The PDK used here is IHP SG13G2 with a modified .lib file: the timing, capacitance and power values were changed, while the .lef, .gds and wire RC files are unchanged. All results below are for the modified .lib, and differ from what the original PDK gives.

$ cat src/rtl/fetch_unit.sv
// ---------------------------------------------------------------------------
// fetch_unit
// Instruction-fetch stage: owns the program counter, drives the instruction
// memory read handshake and produces the IF/ID pipeline register. It handles
// redirects from branch/jump resolution, hazard stalls, multi-cycle memory
// waits, and a redirect that arrives while a fetch is still outstanding.
//
// Ports
//   CLK            in   system clock, rising edge
//   RESET          in   asynchronous active-low reset
//   B_PC           in   redirect target
//   BRANCH_SEL     in   redirect strobe, B_PC taken this cycle
//   STALL          in   hazard stall, holds PC and IF/ID
//   IMEM_READDATA  in   instruction word from memory
//   IMEM_BUSYWAIT  in   memory busy; data valid when read && !busywait
//   IMEM_ADDRESS   out  fetch address (the PC register)
//   IMEM_READ      out  read request
//   IFID_PC        out  PC of instruction in IF/ID
//   IFID_PC4       out  IFID_PC + 4
//   IFID_INSTR     out  instruction in IF/ID
//   IFID_VALID     out  IF/ID holds a real instruction
// ---------------------------------------------------------------------------
module fetch_unit #(
   parameter logic [31:0] RESET_PC  = 32'h0000_0000,
   parameter logic [31:0] NOP_INSTR = 32'h0000_0013
) (
   input  logic        CLK,
   input  logic        RESET,
   input  logic [31:0] B_PC,
   input  logic        BRANCH_SEL,
   input  logic        STALL,
   input  logic [31:0] IMEM_READDATA,
   input  logic        IMEM_BUSYWAIT,
   output logic [31:0] IMEM_ADDRESS,
   output logic        IMEM_READ,
   output logic [31:0] IFID_PC,
   output logic [31:0] IFID_PC4,
   output logic [31:0] IFID_INSTR,
   output logic        IFID_VALID
);

   localparam int unsigned XLEN = 32;
   localparam logic [XLEN-1:0] PC_STEP = XLEN'(4);

   typedef enum logic [1:0] {
      BOOT  = 2'd0,
      FETCH = 2'd1,
      DROP  = 2'd2
   } state_t;

   state_t            state;
   state_t            state_n;
   logic [XLEN-1:0]   pc;
   logic [XLEN-1:0]   pc_n;
   logic [XLEN-1:0]   pc_inc;
   logic [XLEN-1:0]   redirect_pc;
   logic [XLEN-1:0]   redirect_pc_n;
   logic [XLEN-1:0]   ifid_pc_n;
   logic [XLEN-1:0]   ifid_pc4_n;
   logic [XLEN-1:0]   ifid_instr_n;
   logic              ifid_valid_n;
   logic              read_n;

   // Sequential PC increment, wraps modulo 2^32
   assign pc_inc       = pc + PC_STEP;
   assign IMEM_ADDRESS = pc;

   // State, PC and IF/ID registers
   always_ff @(posedge CLK or negedge RESET) begin
      if (!RESET) begin
         state       <= BOOT;
         pc          <= RESET_PC;
         redirect_pc <= '0;
         IFID_PC     <= '0;
         IFID_PC4    <= '0;
         IFID_INSTR  <= NOP_INSTR;
         IFID_VALID  <= 1'b0;
         IMEM_READ   <= 1'b0;
      end else begin
         state       <= state_n;
         pc          <= pc_n;
         redirect_pc <= redirect_pc_n;
         IFID_PC     <= ifid_pc_n;
         IFID_PC4    <= ifid_pc4_n;
         IFID_INSTR  <= ifid_instr_n;
         IFID_VALID  <= ifid_valid_n;
         IMEM_READ   <= read_n;
      end
   end

   // Next-state, next-PC and next IF/ID
   always_comb begin
      state_n       = state;
      pc_n          = pc;
      redirect_pc_n = redirect_pc;
      ifid_pc_n     = IFID_PC;
      ifid_pc4_n    = IFID_PC4;
      ifid_instr_n  = IFID_INSTR;
      ifid_valid_n  = IFID_VALID;

      case (state)
         BOOT: begin
            state_n = FETCH;
         end

         FETCH: begin
            if (BRANCH_SEL) begin
               ifid_instr_n = NOP_INSTR;
               ifid_valid_n = 1'b0;
               if (!IMEM_BUSYWAIT) begin
                  pc_n = B_PC;
               end else begin
                  // Keep the address stable for the pending access
                  redirect_pc_n = B_PC;
                  state_n       = DROP;
               end
            end else if (STALL) begin
               // Hold everything; any returned data is re-fetched later
               pc_n = pc;
            end else if (IMEM_BUSYWAIT) begin
               ifid_instr_n = NOP_INSTR;
               ifid_valid_n = 1'b0;
            end else begin
               ifid_pc_n    = pc;
               ifid_pc4_n   = pc_inc;
               ifid_instr_n = IMEM_READDATA;
               ifid_valid_n = 1'b1;
               pc_n         = pc_inc;
            end
         end

         DROP: begin
            // Outstanding access will be discarded; newest redirect wins
            ifid_instr_n = NOP_INSTR;
            ifid_valid_n = 1'b0;
            if (BRANCH_SEL) begin
               redirect_pc_n = B_PC;
            end
            if (!IMEM_BUSYWAIT) begin
               pc_n    = BRANCH_SEL ? B_PC : redirect_pc;
               state_n = FETCH;
            end
         end

         default: begin
            state_n = BOOT;
         end
      endcase

      read_n = (state_n != BOOT);
   end

endmodule

$ cat config.mk
export PLATFORM = ihp-sg13g2
export DESIGN_NAME = fetch_unit
export DESIGN_NICKNAME = d
export VERILOG_FILES = /design/src/rtl/fetch_unit.sv
export SDC_FILE = /design/constraint.sdc
export NUM_CORES = 1
export LEC_CHECK = 0
export BUFFER_PORTS_ARGS = -buffer_cell sg13g2_buf_2
export CAP_MARGIN = 40
export CORE_ASPECT_RATIO = 0.5
export CORE_MARGIN = 20
export CORE_UTILIZATION = 49
export CTS_BUF_LIST = sg13g2_buf_8
export CTS_CLUSTER_SIZE = 4
export DETAILED_ROUTE_END_ITERATION = 6
export HOLD_SLACK_MARGIN = 0.1
export LIB_FILES = /design/modified/sg13g2_stdcell_typ_1p20V_25C.lib
export PLACE_DENSITY_LB_ADDON = 0.2
export SYNTH_ARGS = -nofsm -noshare
export SYNTH_HDL_FRONTEND = slang
export SYNTH_SLANG_ARGS = --single-unit
$ cat constraint.sdc
create_clock -name CLK -period 1.9 [get_ports CLK]
set_clock_uncertainty 0.1 [all_clocks]
set_input_delay 0.285 -clock CLK [delete_from_list [all_inputs] [get_ports CLK]]
set_output_delay 0.285 -clock CLK [all_outputs]
set_load 0.03 [all_outputs]
$ cat ihp-sg13g2_excerpts/config.mk
# Excerpt of ihp-sg13g2/config.mk
# The design's config.mk overrides what is set with ?=.
export DONT_USE_CELLS += \
sg13g2_lgcp_1 \
sg13g2_sighold \
sg13g2_slgcp_1 \
sg13g2_dfrbp_2
export IO_PLACER_V ?= Metal2
export IO_PLACER_H ?= Metal3
export CORE_MARGIN ?= 17.5
export PLACE_DENSITY ?= 0.65
export MIN_ROUTING_LAYER    ?= Metal2
export MAX_ROUTING_LAYER    ?= Metal5
$ cat ihp-sg13g2_excerpts/tech.lef
# Excerpt of ihp-sg13g2/lef/sg13g2_tech.lef
LAYER Metal2
  TYPE ROUTING ;
  DIRECTION VERTICAL ;
  PITCH 0.48 ;
  WIDTH 0.20 ;
END Metal2
LAYER Metal3
  TYPE ROUTING ;
  DIRECTION HORIZONTAL ;
  PITCH 0.42 ;
  WIDTH 0.20 ;
END Metal3
LAYER Metal4
  TYPE ROUTING ;
  DIRECTION VERTICAL ;
  PITCH 0.48 ;
  WIDTH 0.20 ;
END Metal4
LAYER Metal5
  TYPE ROUTING ;
  DIRECTION HORIZONTAL ;
  PITCH 0.42 ;
  WIDTH 0.20 ;
END Metal5
# Excerpt of ihp-sg13g2/lef/sg13g2_stdcell.lef
SITE CoreSite
  CLASS CORE ;
  SIZE 0.48 BY 3.78 ;
END CoreSite
$ cat ihp-sg13g2_excerpts/setRC.tcl
# Excerpt of ihp-sg13g2/setRC.tcl
# kohm/um and pF/um, for estimates until the routed wires are extracted.
set_layer_rc -layer Metal2 -resistance 2.53519E-03 -capacitance 1.69121E-04
set_layer_rc -layer Metal3 -resistance 1.54329E-03 -capacitance 1.82832E-04
set_layer_rc -layer Metal4 -resistance 6.31424E-04 -capacitance 1.66454E-04
set_layer_rc -layer Metal5 -resistance 6.84051E-04 -capacitance 8.57431E-05
set_wire_rc -signal -resistance 2.07259E-03 -capacitance 1.73072E-04
set_wire_rc -clock -resistance 2.48603E-03 -capacitance 1.44812E-04
$ cat ihp-sg13g2_excerpts/modified/cells.lib
/* Modified .lib (not the original IHP SG13G2 values) */
/* Excerpt of the modified library that the flow read. Cells: for some kinds of gate, the type with
   the most total area after synthesis of run 1. It also covers part of the worst setup path after
   layout of run 1. Some of that path's arcs have their delay table, with only the index points near
   the path's slews and loads. Where several tables fit an arc's edges, the slowest sets its delay;
   tables that set no delay on this path are left out. The other tables are samples, cut to their
   first index points. Other cells, attributes and tables are omitted. */
/* /design/modified/sg13g2_stdcell_typ_1p20V_25C.lib (modified) */
library (sg13g2_stdcell_typ_1p20V_25C) {
  delay_model : table_lookup;
  capacitive_load_unit (1,pf);
  leakage_power_unit : "1pW";
  time_unit : "1ns";
  voltage_unit : "1V";
  input_threshold_pct_fall : 50;
  input_threshold_pct_rise : 50;
  nom_voltage : 1.2;
  output_threshold_pct_fall : 50;
  output_threshold_pct_rise : 50;
  slew_lower_threshold_pct_fall : 20;
  slew_lower_threshold_pct_rise : 20;
  slew_upper_threshold_pct_fall : 80;
  slew_upper_threshold_pct_rise : 80;
  power_lut_template (POWER_7x7ds1) {
    variable_1 : input_transition_time;
    variable_2 : total_output_net_capacitance;
  }
  lu_table_template (TIMING_DELAY_7x7ds1) {
    variable_1 : input_net_transition;
    variable_2 : total_output_net_capacitance;
  }
  power_lut_template (passive_POWER_7x1ds1) {
    variable_1 : input_transition_time;
  }
  cell (sg13g2_a21o_1) {
    area : 12.7008;
    pin (X) {
      direction : "output";
      function : "((A1*A2)+B1)";
      max_capacitance : 0.3;
      timing () {
        related_pin : "A2";
        timing_sense : positive_unate;
        timing_type : combinational;
        when : "!B1";
        cell_fall (TIMING_DELAY_7x7ds1) {
          index_1 ("0.0186, 0.0966");
          index_2 ("0.001, 0.0234, 0.039");
          values ( \
            "0.102564, 0.168334, 0.205237", \
            "0.13444, 0.200881, 0.237721" \
          );
        }
      }
    }
    pin (A1) {
      direction : "input";
      capacitance : 0.00288063;
    }
    pin (A2) {
      direction : "input";
      capacitance : 0.00297578;
    }
    pin (B1) {
      direction : "input";
      capacitance : 0.00278953;
    }
  }
  cell (sg13g2_a22oi_1) {
    area : 10.8486;
    cell_leakage_power : 156.917;
    pin (Y) {
      direction : "output";
      function : "!((A1*A2)+(B1*B2))";
      max_capacitance : 0.3;
    }
    pin (A1) {
      direction : "input";
      capacitance : 0.00328983;
    }
    pin (A2) {
      direction : "input";
      capacitance : 0.00328143;
    }
    pin (B1) {
      direction : "input";
      capacitance : 0.00322014;
    }
    pin (B2) {
      direction : "input";
      capacitance : 0.00319631;
    }
  }
  cell (sg13g2_and2_1) {
    area : 9.072;
    cell_leakage_power : 118.345;
    pin (X) {
      direction : "output";
      function : "(A*B)";
      max_capacitance : 0.3;
    }
    pin (A) {
      direction : "input";
      capacitance : 0.00264426;
    }
    pin (B) {
      direction : "input";
      capacitance : 0.00263756;
    }
  }
  cell (sg13g2_and3_1) {
    area : 12.7008;
    pin (X) {
      direction : "output";
      function : "(A*B*C)";
      max_capacitance : 0.3;
      timing () {
        related_pin : "C";
        timing_sense : positive_unate;
        timing_type : combinational;
        cell_rise (TIMING_DELAY_7x7ds1) {
          index_1 ("0.174, 0.3294");
          index_2 ("0.001, 0.0234");
          values ( \
            "0.126807, 0.191106", \
            "0.153118, 0.219898" \
          );
        }
      }
    }
    pin (A) {
      direction : "input";
      capacitance : 0.00263715;
    }
    pin (B) {
      direction : "input";
      capacitance : 0.00261499;
    }
    pin (C) {
      direction : "input";
      capacitance : 0.00262338;
    }
  }
  cell (sg13g2_buf_1) {
    area : 7.2576;
    cell_leakage_power : 109.214;
    pin (X) {
      direction : "output";
      function : "A";
      max_capacitance : 0.3;
      timing () {
        related_pin : "A";
        timing_sense : positive_unate;
        timing_type : combinational;
        cell_fall (TIMING_DELAY_7x7ds1) {
          index_1 ("0.0186, 0.0966, 0.174");
          index_2 ("0.0234, 0.039, 0.0648, 0.108");
          values ( \
            "0.115443, 0.152768, 0.21418, 0.316876", \
            "0.152086, 0.189481, 0.250942, 0.353651", \
            "0.174906, 0.212419, 0.274043, 0.376711" \
          );
        }
      }
    }
    pin (A) {
      direction : "input";
      capacitance : 0.002535;
    }
  }
  cell (sg13g2_dfrbpq_1) {
    area : 48.9888;
    cell_leakage_power : 699.407;
    pin (Q) {
      direction : "output";
      function : "IQ";
      max_capacitance : 0.3;
      timing () {
        related_pin : "CLK";
        timing_sense : non_unate;
        timing_type : rising_edge;
        cell_rise (TIMING_DELAY_7x7ds1) {
          index_1 ("0.0186, 0.0966");
          index_2 ("0.0234, 0.039, 0.0648");
          values ( \
            "0.1994, 0.238385, 0.303068", \
            "0.233732, 0.272821, 0.337181" \
          );
        }
      }
    }
    pin (CLK) {
      direction : "input";
      capacitance : 0.00232653;
      internal_power () {
        rise_power (passive_POWER_7x1ds1) {
          index_1 ("0.0186, 0.0966");
          values ( \
            "0.0121515, 0.0117266" \
          );
        }
      }
    }
    pin (D) {
      direction : "input";
      capacitance : 0.00119248;
    }
    pin (RESET_B) {
      direction : "input";
      capacitance : 0.00427279;
    }
    ff (IQ,IQN) {
      clear : "RESET_B'";
      clocked_on : "CLK";
      next_state : "D";
    }
  }
  cell (sg13g2_inv_1) {
    area : 5.4432;
    cell_leakage_power : 46.6224;
    pin (Y) {
      direction : "output";
      function : "!(A)";
      max_capacitance : 0.3;
      timing () {
        related_pin : "A";
        timing_sense : negative_unate;
        timing_type : combinational;
        cell_rise (TIMING_DELAY_7x7ds1) {
          index_1 ("0.0186, 0.0966, 0.174");
          index_2 ("0.001, 0.0234");
          values ( \
            "0.0250889, 0.103574", \
            "0.0485967, 0.155402", \
            "0.0603403, 0.196457" \
          );
        }
      }
    }
    pin (A) {
      direction : "input";
      capacitance : 0.00346961;
    }
  }
  cell (sg13g2_mux2_1) {
    area : 18.144;
    cell_leakage_power : 243.876;
    pin (X) {
      direction : "output";
      function : "(!S*A0)+(S*A1)";
      max_capacitance : 0.3;
      timing () {
        related_pin : "A0";
        timing_sense : positive_unate;
        timing_type : combinational;
        cell_rise (TIMING_DELAY_7x7ds1) {
          index_1 ("0.0186, 0.0966");
          index_2 ("0.001, 0.0234");
          values ( \
            "0.06221, 0.117818", \
            "0.0901744, 0.146045" \
          );
        }
      }
      internal_power () {
        related_pin : "S";
        rise_power (POWER_7x7ds1) {
          index_1 ("0.0186, 0.0966");
          index_2 ("0.001, 0.0234");
          values ( \
            "0.00753372, 0.00784962", \
            "0.00745791, 0.00775779" \
          );
        }
      }
    }
    pin (A0) {
      direction : "input";
      capacitance : 0.00278055;
    }
    pin (A1) {
      direction : "input";
      capacitance : 0.00288461;
    }
    pin (S) {
      direction : "input";
      capacitance : 0.00505031;
    }
  }
  cell (sg13g2_nand2_1) {
    area : 7.2576;
    cell_leakage_power : 86.9328;
    pin (Y) {
      direction : "output";
      function : "!(A*B)";
      max_capacitance : 0.3;
    }
    pin (A) {
      direction : "input";
      capacitance : 0.0032611;
    }
    pin (B) {
      direction : "input";
      capacitance : 0.00336528;
    }
  }
  cell (sg13g2_nand4_1) {
    area : 10.8864;
    pin (Y) {
      direction : "output";
      function : "!(A*B*C*D)";
      max_capacitance : 0.3;
      timing () {
        related_pin : "D";
        timing_sense : negative_unate;
        timing_type : combinational;
        cell_fall (TIMING_DELAY_7x7ds1) {
          index_1 ("0.0186, 0.0966, 0.174, 0.3294");
          index_2 ("0.001, 0.0234");
          values ( \
            "0.0696833, 0.219148", \
            "0.091387, 0.243587", \
            "0.10626, 0.263286", \
            "0.128092, 0.297373" \
          );
        }
      }
    }
    pin (A) {
      direction : "input";
      capacitance : 0.00324426;
    }
    pin (B) {
      direction : "input";
      capacitance : 0.00340168;
    }
    pin (C) {
      direction : "input";
      capacitance : 0.00342285;
    }
    pin (D) {
      direction : "input";
      capacitance : 0.00338925;
    }
  }
  cell (sg13g2_nor2_1) {
    area : 7.2576;
    cell_leakage_power : 66.3388;
    pin (Y) {
      direction : "output";
      function : "!(A+B)";
      max_capacitance : 0.3;
    }
    pin (A) {
      direction : "input";
      capacitance : 0.00301027;
    }
    pin (B) {
      direction : "input";
      capacitance : 0.00288987;
    }
  }
  cell (sg13g2_nor4_2) {
    area : 21.7728;
    pin (Y) {
      direction : "output";
      function : "!(A+B+C+D)";
      max_capacitance : 0.6;
      timing () {
        related_pin : "B";
        timing_sense : negative_unate;
        timing_type : combinational;
        cell_rise (TIMING_DELAY_7x7ds1) {
          index_1 ("0.174, 0.3294, 0.6408");
          index_2 ("0.001, 0.0468");
          values ( \
            "0.14087, 0.407685", \
            "0.162483, 0.445937", \
            "0.188562, 0.513995" \
          );
        }
      }
    }
    pin (A) {
      direction : "input";
      capacitance : 0.00570129;
    }
    pin (B) {
      direction : "input";
      capacitance : 0.00565999;
    }
    pin (C) {
      direction : "input";
      capacitance : 0.00561534;
    }
    pin (D) {
      direction : "input";
      capacitance : 0.00547863;
    }
  }
  cell (sg13g2_o21ai_1) {
    area : 9.072;
    cell_leakage_power : 117.775;
    pin (Y) {
      direction : "output";
      function : "!((A1+A2)*B1)";
      max_capacitance : 0.3;
      timing () {
        related_pin : "A2";
        timing_sense : negative_unate;
        timing_type : combinational;
        cell_fall (TIMING_DELAY_7x7ds1) {
          index_1 ("0.0186, 0.0966");
          index_2 ("0.001, 0.0234");
          values ( \
            "0.0306715, 0.104265", \
            "0.0488012, 0.131618" \
          );
        }
      }
      internal_power () {
        related_pin : "B1";
        rise_power (POWER_7x7ds1) {
          index_1 ("0.0186, 0.0966");
          index_2 ("0.001, 0.0234, 0.039");
          values ( \
            "0.00119104, 0.00155222, 0.00154686", \
            "0.00108318, 0.00138622, 0.00141363" \
          );
        }
      }
    }
    pin (A1) {
      direction : "input";
      capacitance : 0.00269724;
    }
    pin (A2) {
      direction : "input";
      capacitance : 0.00267248;
    }
    pin (B1) {
      direction : "input";
      capacitance : 0.0025677;
    }
  }
  cell (sg13g2_or4_1) {
    area : 14.5152;
    cell_leakage_power : 117.904;
    pin (X) {
      direction : "output";
      function : "(A+B+C+D)";
      max_capacitance : 0.3;
      timing () {
        related_pin : "A";
        timing_sense : positive_unate;
        timing_type : combinational;
        cell_rise (TIMING_DELAY_7x7ds1) {
          index_1 ("0.0186, 0.0966, 0.174");
          index_2 ("0.001, 0.0234, 0.039");
          values ( \
            "0.055391, 0.112497, 0.148728", \
            "0.0907166, 0.147697, 0.183941", \
            "0.115127, 0.17312, 0.209232" \
          );
        }
      }
    }
    pin (A) {
      direction : "input";
      capacitance : 0.0020444;
    }
    pin (B) {
      direction : "input";
      capacitance : 0.00197275;
    }
    pin (C) {
      direction : "input";
      capacitance : 0.00194687;
    }
    pin (D) {
      direction : "input";
      capacitance : 0.00188201;
    }
  }
  cell (sg13g2_xnor2_1) {
    area : 14.5152;
    cell_leakage_power : 194.767;
    pin (Y) {
      direction : "output";
      function : "!(A^B)";
      max_capacitance : 0.3;
      timing () {
        related_pin : "A";
        timing_sense : non_unate;
        timing_type : combinational;
        cell_rise (TIMING_DELAY_7x7ds1) {
          index_1 ("0.0186, 0.0966, 0.174");
          index_2 ("0.001, 0.0234, 0.039");
          values ( \
            "0.0402531, 0.137947, 0.204497", \
            "0.060634, 0.161751, 0.22857", \
            "0.0732949, 0.182312, 0.249708" \
          );
        }
      }
    }
    pin (A) {
      direction : "input";
      capacitance : 0.00657749;
    }
    pin (B) {
      direction : "input";
      capacitance : 0.00595332;
    }
  }
}
The following results are with the modified .lib, not the original.
# Cells and area after synthesis of run 1, for the excerpt's cell types

Cells by type:

| cell type        | number | total area (µm²) |
|---|---|---|
| dfrbpq_1         | 162    | 7936.2 |
| mux2_1           | 60     | 1088.6 |
| o21ai_1          | 88     | 798.3 |
| a22oi_1          | 48     | 520.7 |
| nand2_1          | 62     | 450.0 |
| buf_1            | 51     | 370.1 |
| xnor2_1          | 21     | 304.8 |
| inv_1            | 42     | 228.6 |
| nor2_1           | 30     | 217.7 |
| nand4_1          | 17     | 185.1 |
| a21o_1           | 14     | 177.8 |
| and2_1           | 10     | 90.7 |
| nor4_2           | 4      | 87.1 |
| and3_1           | 6      | 76.2 |
| or4_1            | 4      | 58.1 |
| other types (17) | 140    | 1545.9 |
| total            | 759    | 14136.0 |

# Worst setup path after layout of run 1, arc by arc

With extracted wires. A load is pins plus wire; the timer also models wire resistance, so a delay can differ from the table's value at that load.

Path kind: flip-flop to flip-flop
Launch clock arrival: 0.3298 ns

Arcs:

| cell type | arc    | edges      | input wire delay (ns) | input transition (ns) | fanout | load capacitance (pF) | cell delay (ns) |
|---|---|---|---|---|---|---|---|
| dfrbpq_1  | CLK->Q | rise->rise | 0.0000                | 0.0270                | 8      | 0.0446                | 0.2556 |
| nand4_1   | D->Y   | rise->fall | 0.0005                | 0.1670                | 1      | 0.0064                | 0.1426 |
| buf_1     | A->X   | fall->fall | 0.0001                | 0.0926                | 8      | 0.0572                | 0.2295 |
| nor4_2    | B->Y   | fall->rise | 0.0025                | 0.1940                | 3      | 0.0172                | 0.2389 |
| buf_1     | A->X   | rise->rise | 0.0002                | 0.2160                | 8      | 0.0428                | 0.2490 |
| and3_1    | C->X   | rise->rise | 0.0013                | 0.1924                | 2      | 0.0131                | 0.1647 |
| o21ai_1   | A2->Y  | rise->fall | 0.0001                | 0.0588                | 1      | 0.0035                | 0.0488 |
| a21o_1    | A2->X  | fall->fall | 0.0000                | 0.0471                | 1      | 0.0034                | 0.1214 |

Arrival time: 1.7851 ns
Data required time: 2.0262 ns
Path slack: 0.2411 ns

The following results are with the modified .lib, not the original.
==> flow_metrics.env, run 1 <==
export IMPL_drtAntennaViolNets=0
export IMPL_routed_wl_metal4_um=736
export IMPL_row_count=31
export IMPL_grt_pass1_vias=7120
export IMPL_grt_start_max_net_pins=17
export IMPL_rr_endpoint="IMEM_ADDRESS[19]$_DFFE_PN0P_"
export IMPL_power_leakage_nw=725.4
export IMPL_crit_type="reg2reg"
export IMPL_status="finished with violations"
export IMPL_area_growth_pct=29.74
export IMPL_ir_drop_mv=16.45
export IMPL_finalMaxSlewViolations=0
export IMPL_numCtsBuffers=49
export IMPL_die_h_um=160.1
export IMPL_first_iter_violations=385
export IMPL_yosys_warnings=1
export IMPL_failed_checks="fanout limit"
export IMPL_viasPerCell=6.118
export IMPL_grt_ovfl_total=0
export IMPL_port_buffers=198
export IMPL_final_nets=1184
export IMPL_remaining_drc_errors=0
export IMPL_period_share_pct=87.31
export IMPL_max_freq_mhz=602.8
export IMPL_wl_metal3_um=14310
export IMPL_n_antenna_cell=0
export IMPL_layout_drive_gt1_share_pct=23.59
export IMPL_worst_pin_slew_ns=0.4338
export IMPL_worstSetupStartpointType="flip-flop"
export IMPL_grt_setup_unrepaired="false"
export IMPL_synth_seq_cells=162
export IMPL_reg2reg_slack_ns=0.24
export IMPL_drtPass1Iterations=4
export IMPL_grt_use_total_pct=9.644
export IMPL_vias=6822
export IMPL_synth_top_area_share_pct=56.14
export IMPL_synth_nets=828
export IMPL_ios=199
export IMPL_synthCells=759
export IMPL_syn_cell_area_mm2=0.01414
export IMPL_end_kind="flip-flop"
export IMPL_fin_crit_ns=1.659
export IMPL_synthFlopType="dfrbpq_1"
export IMPL_reg2reg_depth=7
export IMPL_tap_cell_count=0
export IMPL_start_util_pct=50.27
export IMPL_grt_antenna_before_repair=0
export IMPL_cts_setup_buffers=0
export IMPL_yosysTopAreaCell="dfrbpq_1"
export IMPL_p_per_area_mw_per_mm2=711.1
export IMPL_power_mw=13.04
export IMPL_ys_seq_area_share_pct=56.14
export IMPL_wire_per_inst_um=29.84
export IMPL_h_tree_depth=5
export IMPL_finalHoldViolCount=0
export IMPL_synth_area_leaders="dfrbpq_1 (56%), mux2_1 (7.7%), o21ai_1 (5.6%)"
export IMPL_cts_tree="done"
export IMPL_place_gp_congestion=0.5535
export IMPL_drv_fanout=1
export IMPL_max_cap_viol_count=0
export IMPL_yosysUniqueCellTypes=32
export IMPL_die_area_mm2=0.04487
export IMPL_cts_buffer_depth=3
export IMPL_clk_latency_ns=0.33
export IMPL_avgSynthCellArea_um2=18.63
export IMPL_root_buffer="buf_8"
export IMPL_clk_pin_slew_ns=0.03
export IMPL_finalSetupViolCount=0
export IMPL_cp_required_ns=2.03
export IMPL_slew_headroom_pct=82.70
export IMPL_dp_hpwl_um=24810
export IMPL_grt_pass1_wl_um=51010
export IMPL_startpoint="IMEM_ADDRESS[3]$_DFFE_PN0P_"
export IMPL_cts_sinks=162
export IMPL_hp_class="in2async"
export IMPL_crit_path_max_fanout=8
export IMPL_postCtsResizedCells=0
export IMPL_tns_ns=0
export IMPL_die_x_um=280.2
export IMPL_wl_metal2_um=18230
export IMPL_r2r_start="IMEM_ADDRESS[3]$_DFFE_PN0P_"
export IMPL_core_area_mm2=0.02812
export IMPL_wl_um=33270
export IMPL_cp_arrival_ns=1.79
## state kept, by name, indices dropped and copies added, names as in the netlist
signal / cells
IFID_INSTR: 32
IFID_PC: 32
IMEM_ADDRESS: 32
redirect_pc: 32
IFID_PC4: 30
state: 2
IFID_VALID: 1
IMEM_READ: 1
## area by class of cell
type / instances / area, um^2
clock buffers: 49 / 1156
fillers: 1385 / 9781
inverters: 42 / 228.6
clock inverters: 2 / 10.89
flip-flops and latches: 162 / 7936
repair buffers: 379 / 3734
multi-input cells: 481 / 5276
## per-layer routing
| metal | track usage (%) | part of all wire [%] |
|---|---|---|
| Metal4 | 0 | 2.2 |
| Metal5 | 0 | 0.0060 |
| Metal3 | 15.06 | 43 |
| Metal2 | 24.43 | 55 |
## Yosys cell counts, types with 14 or more instances
cell and count:
a22oi_1 48, inv_1 42, o21ai_1 88, nor2b_1 22, nand2_1 62, nor2_1 30, a21oi_1 29, mux2_1 60
buf_1 51, a21o_1 14, dfrbpq_1 162, xnor2_1 21, nand4_1 17
## timing repair
action	4_1_cts	5_1_grt
hold buffers	64	0
endpoints found under the setup margin	0	0
hold endpoints to repair	76	0
## critical path, cell delays in order, from the launching register on
cell and delay [ns]:
dfrbpq_1 0.26, nand4_1 0.14, buf_1 0.23, nor4_2 0.24, buf_1 0.25, and3_1 0.16
o21ai_1 0.05, a21o_1 0.12
## power breakdown
part / internal (mW) / switching (mW)
sequential: 6.54 / 0.508
clock: 2.24 / 0.997
combinational: 1.11 / 1.64
total: 9.89 / 3.15
## how the worst max path moves through the flow
stage,end,slack [ns],cells past startpoint
after floorplan,IMEM_ADDRESS[25]$_DFFE_PN0P_,0.44,7
after global placement,IMEM_ADDRESS[19]$_DFFE_PN0P_,0.28,7
after detailed placement,IMEM_ADDRESS[19]$_DFFE_PN0P_,0.27,7
after CTS,IMEM_ADDRESS[19]$_DFFE_PN0P_,0.26,7
after global routing,IMEM_ADDRESS[19]$_DFFE_PN0P_,0.12,7
final,IMEM_ADDRESS[19]$_DFFE_PN0P_,0.24,7
## logic make-up (layout without fill, tap and decap cells)
logic type	Yosys count	in the layout	share of synthesized area, %
and+or+nand+nor	205	205	13.36
AOI/OAI and AO/OA	189	189	13.48
DFF	162	162	56.14
buffers and inverters	116	472	6.546
muxes	60	60	7.701
xor gates and xnor gates	27	27	2.772
## through the flow
| step | std cells | hold slack (ns) | utilization, % | setup slack, ns | area (um^2) |
|---|---|---|---|---|---|
| after global placement | 1000 | 0.1337 | 57.35 | 0.2804 | 16130 |
| after CTS | 1115 | 0.1147 | 65.22 | 0.2603 | 18340 |
| after detailed placement | 1000 | 0.1359 | 57.35 | 0.2704 | 16130 |
| after global routing | 1115 | 0.1181 | 65.22 | 0.1160 | 18340 |
| final | 1115 | 0.1251 | 65.22 | 0.2411 | 18340 |
| after floorplan | 759 | 0.1266 | - | 0.4391 | 14140 |
## cell usage in the layout (no fill, tap or decap)
cell           count
buf_2            205
dfrbpq_1         162
buf_1            107
o21ai_1           88
dlygate4sd3_1     64
nand2_1           62
mux2_1            60
buf_8             50
a22oi_1           48
inv_1             44
nor2_1            30
a21oi_1           29
nor2b_1           22
xnor2_1           21
nand4_1           17
a21o_1            14
nand3_1           11
nor3_1            11
and2_1            10
a221oi_1          10
nor4_1             8
nand2b_1           7
and4_1             6
and3_1             6
xor2_1             6
or4_1              4
nor4_2             4
or3_1              3
buf_4              2
nor2_2             1
or2_1              1
nor3_2             1
nand3b_1           1
Power figures use the tool's default switching activity.
==> run 2: changes to the inputs <==
==> constraint.sdc (replaced) <==
create_clock -name CLK -period 1.9 [get_ports CLK]
set_clock_uncertainty 0.1 [all_clocks]
set_input_delay 0.38 -clock CLK [delete_from_list [all_inputs] [get_ports CLK]]
set_output_delay 0.38 -clock CLK [all_outputs]
set_load 0.03 [all_outputs]
The following results are with the modified .lib, not the original.
==> run 2 against run 1 <==
- the flow still finishes with violations (fanout limit)
- die area did not move
- sequential share of layout area rose by 2.3 points
- design area fell by 5.0%
- clock-buffer cell count did not move
- critical path depth did not move
- utilization fell by 3.3 points
- worst setup slack improved by 0.0014 ns
- sequential power barely moved
- via count fell by 4.2%
- hold slack improved by 0.0014 ns
- register-to-register slack barely moved
- first-iteration DRC count fell by 20%
- critical path type unchanged
- critical endpoint is now IMEM_ADDRESS[21]$_DFFE_PN0P_
- largest power group unchanged
- highest routed layer unchanged
==> flow_metrics.env, run 2 (synthesis results as in run 1) <==
export IMPL_p_comb_share_pct=20.7
export IMPL_period_share_pct=87.24
export IMPL_drv_fanout=1
export IMPL_grt_pass1_wl_um=48950
export IMPL_die_area_mm2=0.04487
export IMPL_n_antenna_cell=0
export IMPL_drtAntennaViolNets=0
export IMPL_p_clk_share_pct=25.1
export IMPL_final_common_cell="buf_2"
export IMPL_max_cap_viol_count=0
export IMPL_postCtsResizedCells=0
export IMPL_fin_crit_ns=1.658
export IMPL_finalSetupViolCount=0
export IMPL_place_gp_congestion=0.5533
export IMPL_start_util_pct=50.27
export IMPL_tns_ns=0
export IMPL_slew_headroom_pct=83.64
export IMPL_remaining_drc_errors=0
export IMPL_grt_start_max_net_pins=17
export IMPL_hold_buffers=4
export IMPL_p_sw_share_pct=24.23
export IMPL_cts_tree="done"
export IMPL_p_per_area_mw_per_mm2=744.5
export IMPL_vias=6534
export IMPL_cts_buffer_depth=3
export IMPL_core_area_mm2=0.02812
export IMPL_die_x_um=280.2
export IMPL_grt_ovfl_total=0
export IMPL_ios=199
export IMPL_grt_setup_unrepaired="false"
export IMPL_grt_pass1_vias=6842
export IMPL_wl_metal2_um=17560
export IMPL_p_sw_mw=3.142
export IMPL_grt_use_total_pct=9.235
export IMPL_tap_cell_count=0
export IMPL_root_buffer="buf_8"
export IMPL_cts_setup_buffers=0
export IMPL_area_growth_pct=23.23
export IMPL_die_h_um=160.1
export IMPL_worst_pin_slew_ns=0.4103
export IMPL_hp_class="in2reg"
export IMPL_final_nets=1127
export IMPL_failed_checks="fanout limit"
export IMPL_layout_drive_gt1_share_pct=25.61
export IMPL_h_tree_depth=5
export IMPL_p_int_mw=9.827
export IMPL_cp_required_ns=2.03
export IMPL_crit_path_max_fanout=8
export IMPL_max_freq_mhz=603.3
export IMPL_wl_metal3_um=14080
export IMPL_drtPass1Iterations=4
export IMPL_wl_um=32110
export IMPL_cp_arrival_ns=1.79
export IMPL_routed_wl_metal4_um=450
export IMPL_viasPerCell=6.176
export IMPL_cts_sinks=162
export IMPL_dp_hpwl_um=25260
export IMPL_wire_per_inst_um=30.35
export IMPL_crit_type="reg2reg"
export IMPL_finalHoldViolCount=0
export IMPL_holdWs_ns=0.1266
export IMPL_row_count=31
export IMPL_clk_pin_slew_ns=0.03
export IMPL_finalMaxSlewViolations=0
export IMPL_status="finished with violations"
export IMPL_power_leakage_nw=749.9
export IMPL_numCtsBuffers=49
export IMPL_seqPwrFrac_pct=54.1
export IMPL_first_iter_violations=307
export IMPL_worstSetupStartpointType="flip-flop"
export IMPL_ir_drop_mv=8.299
export IMPL_power_mw=12.97
export IMPL_port_buffers=198
export IMPL_clk_latency_ns=0.34
export IMPL_final_cell_mix="buf_2 (212), dfrbpq_1 (162), buf_1 (101)"
export IMPL_grt_antenna_before_repair=0
export IMPL_end_kind="flip-flop"
run 2: changes by cell type in the layout (fill, tap and decap cells not counted), sizes merged:
cell / before / now
dlygate4sd3: 64 / 5
buf: 364 / 366
run 2: metrics by stage:
| stage | area (um^2) | utilization, % | std cells | worst slack [ns] |
|---|---|---|---|---|
| floorplan | 14140 | - | 759 | 0.4391 |
| global placement | 16170 | 57.51 | 1002 | 0.3176 |
| detailed placement | 16170 | 57.51 | 1002 | 0.2699 |
| CTS | 17410 | 61.89 | 1057 | 0.2379 |
| global route | 17420 | 61.95 | 1058 | 0.1231 |
| finish | 17420 | 61.95 | 1058 | 0.2425 |
run 2: power groups by stage:
| stage | logic (mW) | clock network [mW] | registers (mW) |
|---|---|---|---|
| after floorplan | 1.02 | 0 | 7.61 |
| after global placement | 2.68 | 0 | 7.04 |
| after detailed placement | 2.71 | 0 | 7.07 |
| after CTS | 2.72 | 3.28 | 7.03 |
| after global routing | 2.91 | 3.43 | 7.11 |
| final | 2.69 | 3.26 | 7.02 |
run 2: per-layer routing:
layer	global-route usage [%]	up-vias	share of wire [%]
Metal1	-	3388	-
Metal2	22.72	3035	55
Metal4	0	3	1.4
Metal3	14.96	108	44
Metal5	0	-	0.053
run 2: area by class of cell:
| type | instances | area (um^2) |
|---|---|---|
| Fill cell | 1465 | 10700 |
| Sequential cell | 162 | 7936 |
| Multi-Input combinational cell | 481 | 5276 |
| Timing Repair Buffer | 322 | 2814 |
| Clock buffer | 49 | 1156 |
| Inverter | 42 | 228.6 |
| Clock inverter | 2 | 10.89 |
run 2: worst paths after layout:
kind	start	to	slack (ns)	cells after the start
worst min-delay path	B_PC[28]	redirect_pc[28]$_DFFE_PN0P_	0.13	2
max in group asynchronous	RESET	IFID_PC4[2]$_DFFE_PN0P_	0.91	4
min in group asynchronous	RESET	IFID_PC[15]$_DFFE_PN0P_	0.22	1
worst max-delay path	IMEM_ADDRESS[3]$_DFFE_PN0P_	IMEM_ADDRESS[21]$_DFFE_PN0P_	0.24	7
worst max register to register	IMEM_ADDRESS[3]$_DFFE_PN0P_	IMEM_ADDRESS[21]$_DFFE_PN0P_	0.24	7
worst min register to register	IFID_PC4[10]$_DFFE_PN0P_	IFID_PC4[10]$_DFFE_PN0P_	0.14	2
run 2: critical path: stages (launching register included):
cell      delay [ns]
dfrbpq_1        0.25
nand4_1         0.14
buf_1           0.22
nor4_2          0.26
buf_1           0.25
and3_1          0.17
o21ai_1         0.05
a21o_1          0.12
==> run 3: changes to the inputs <==
--- a/config.mk
+++ b/config.mk
@@ -7,7 +7,7 @@
 export LEC_CHECK = 0
 export BUFFER_PORTS_ARGS = -buffer_cell sg13g2_buf_2
 export CAP_MARGIN = 40
-export CORE_ASPECT_RATIO = 0.5
+export CORE_ASPECT_RATIO = 0.8
 export CORE_MARGIN = 20
 export CORE_UTILIZATION = 49
 export CTS_BUF_LIST = sg13g2_buf_8
The following results are with the modified .lib, not the original.
==> run 3 against run 2 <==
- the run still ends with fanout limit unresolved
- first-iteration DRC count down 13%
- non-clock buffer count up 11
- utilization up 0.90 points
- worst setup slack better by 0.049 ns
- critical path type unchanged
- largest power group unchanged
==> flow_metrics.env, run 3 (synthesis results as in run 1) <==
export IMPL_status="finished with violations"
export IMPL_failed_checks="fanout limit"
export IMPL_crit_path_max_fanout=8
export IMPL_worstSetupStartpointType="flip-flop"
export IMPL_fill_cells=1424
export IMPL_n_antenna_cell=0
export IMPL_place_gp_congestion=0.5428
export IMPL_power_leakage_nw=740.4
export IMPL_cp_common_cell="a21o_1"
export IMPL_cp_buffers_inverters=1
export IMPL_ios=199
export IMPL_drtPass1Iterations=4
export IMPL_tap_cell_count=0
export IMPL_port_buffers=198
export IMPL_fin_crit_ns=1.608
export IMPL_ir_drop_mv=12.26
export IMPL_stdcell_count=1069
export IMPL_cts_setup_buffers=0
export IMPL_finalMaxSlewViolations=0
export IMPL_seqPwrFrac_pct=54.1
export IMPL_remaining_drc_errors=0
export IMPL_cp_arrival_ns=1.75
export IMPL_core_area_mm2=0.02795
export IMPL_die_h_um=191.9
export IMPL_slew_headroom_pct=84.64
export IMPL_cp_slowest_cell="nor2b_1"
export IMPL_tns_ns=0
export IMPL_grt_pass1_wl_um=49950
export IMPL_layout_drive_gt1_share_pct=24.79
export IMPL_p_sw_mw=3.160
export IMPL_dp_hpwl_um=26550
export IMPL_grt_start_max_net_pins=17
export IMPL_clk_pin_slew_ns=0.03
export IMPL_post_place_ws_ns=0.2545
export IMPL_critPathTopFamily="simple AND/OR/NAND/NOR gates"
export IMPL_postCtsResizedCells=0
export IMPL_area_growth_pct=24.26
export IMPL_drtAntennaViolNets=0
export IMPL_cp_slowest_stage_delay_ns=0.33
export IMPL_grt_antenna_before_repair=0
export IMPL_grt_use_total_pct=10.05
export IMPL_die_x_um=229.9
export IMPL_first_iter_violations=266
export IMPL_p_per_area_mw_per_mm2=739.8
export IMPL_max_cap_viol_count=0
export IMPL_root_buffer="buf_8"
export IMPL_p_clk_share_pct=24.9
export IMPL_period_share_pct=84.66
export IMPL_p_comb_share_pct=21.0
export IMPL_drv_fanout=1
export IMPL_finalSetupViolCount=0
export IMPL_end_kind="flip-flop"
export IMPL_cts_buffer_depth=3
export IMPL_cts_sinks=162
export IMPL_hold_buffers=7
export IMPL_clk_latency_ns=0.35
export IMPL_p_int_mw=9.835
export IMPL_grt_pass1_vias=6881
export IMPL_h_tree_depth=5
export IMPL_final_nets=1138
export IMPL_p_sw_share_pct=24.32
export IMPL_numCtsBuffers=49
export IMPL_crit_type="reg2reg"
export IMPL_setup_ws_ns=0.2915
export IMPL_wl_um=33650
export IMPL_die_area_mm2=0.04413
export IMPL_row_count=39
export IMPL_grt_setup_unrepaired="false"
export IMPL_crit_chain="nor2b_1, a21oi_1, or2_1, buf_1, a21o_1, a21o_1"
export IMPL_final_common_cell="buf_2"
export IMPL_start_util_pct=50.58
export IMPL_worst_pin_slew_ns=0.3851
export IMPL_dp_cells=1004
export IMPL_viasPerCell=6.205
export IMPL_finalHoldViolCount=0
export IMPL_hp_class="in2reg"
export IMPL_final_cell_mix="buf_2 (207), dfrbpq_1 (162), buf_1 (109)"
export IMPL_wire_per_inst_um=31.48
export IMPL_grt_ovfl_total=0
export IMPL_max_freq_mhz=621.7
export IMPL_cts_tree="done"
export IMPL_vias=6633
export IMPL_cp_required_ns=2.04
-- run 3: cell types whose count changed in the layout (fill, tap and decap cells not counted) --
cell,change
dlygate4sd3_1,+9
buf_4,-1
buf_1,+8
buf_2,-5
-- run 3: metrics by stage --
step / util (%) / total power, mW / instance area [um^2] / hold WS [ns]
detailed placement: 57.86 / 9.801 / 16170 / 0.1367
finish: 62.85 / 13.00 / 17570 / 0.1219
floorplan: - / 8.632 / 14140 / 0.1266
CTS: 62.44 / 13.03 / 17450 / 0.1010
global placement: 57.86 / 9.772 / 16170 / 0.1350
global route: 62.85 / 13.47 / 17570 / 0.1011
-- run 3: cell type report --
type | instances | area, um^2 | area share (%)
inverter | 42 | 228.6 | 1.301
clock inverter | 2 | 10.89 | 0.06197
clock buffer | 49 | 1156 | 6.579
multi-input combinational | 481 | 5276 | 30.04
sequential | 162 | 7936 | 45.18
timing repair buffer | 333 | 2959 | 16.85
-- run 3: worst paths after layout --
check,end,startpoint,cells after the start,slack [ns]
hold / removal,redirect_pc[5]$_DFFE_PN0P_,B_PC[5],2,0.12
setup reg to reg,IMEM_ADDRESS[8]$_DFFE_PN0P_,state[1]$_DFF_PN0_,6,0.29
setup / recovery,IMEM_ADDRESS[8]$_DFFE_PN0P_,state[1]$_DFF_PN0_,6,0.29
hold reg to reg,IFID_INSTR[0]$_DFFE_PN1P_,IFID_INSTR[0]$_DFFE_PN1P_,2,0.14
min in group asynchronous,IMEM_ADDRESS[17]$_DFFE_PN0P_,RESET,2,0.33
max in group asynchronous,IFID_PC[8]$_DFFE_PN0P_,RESET,3,0.95
-- run 3: layer usage --
layer	vias up	global-route usage (%)	routed length [um]	part of all wire, %
Metal1	3415	-	-	-
Metal2	3093	22.44	16080	48
Metal3	125	18.07	16840	50
Metal4	0	0.06980	733	2.2
Metal5	-	0	0	0
-- run 3: power by group through the flow --
stage	Clock [mW]	Combinational [mW]	Sequential, mW
floorplan	0	1.02	7.61
CTS	3.24	2.75	7.04
global placement	0	2.71	7.07
global route	3.39	2.95	7.13
finish	3.23	2.73	7.04
detailed placement	0	2.72	7.08
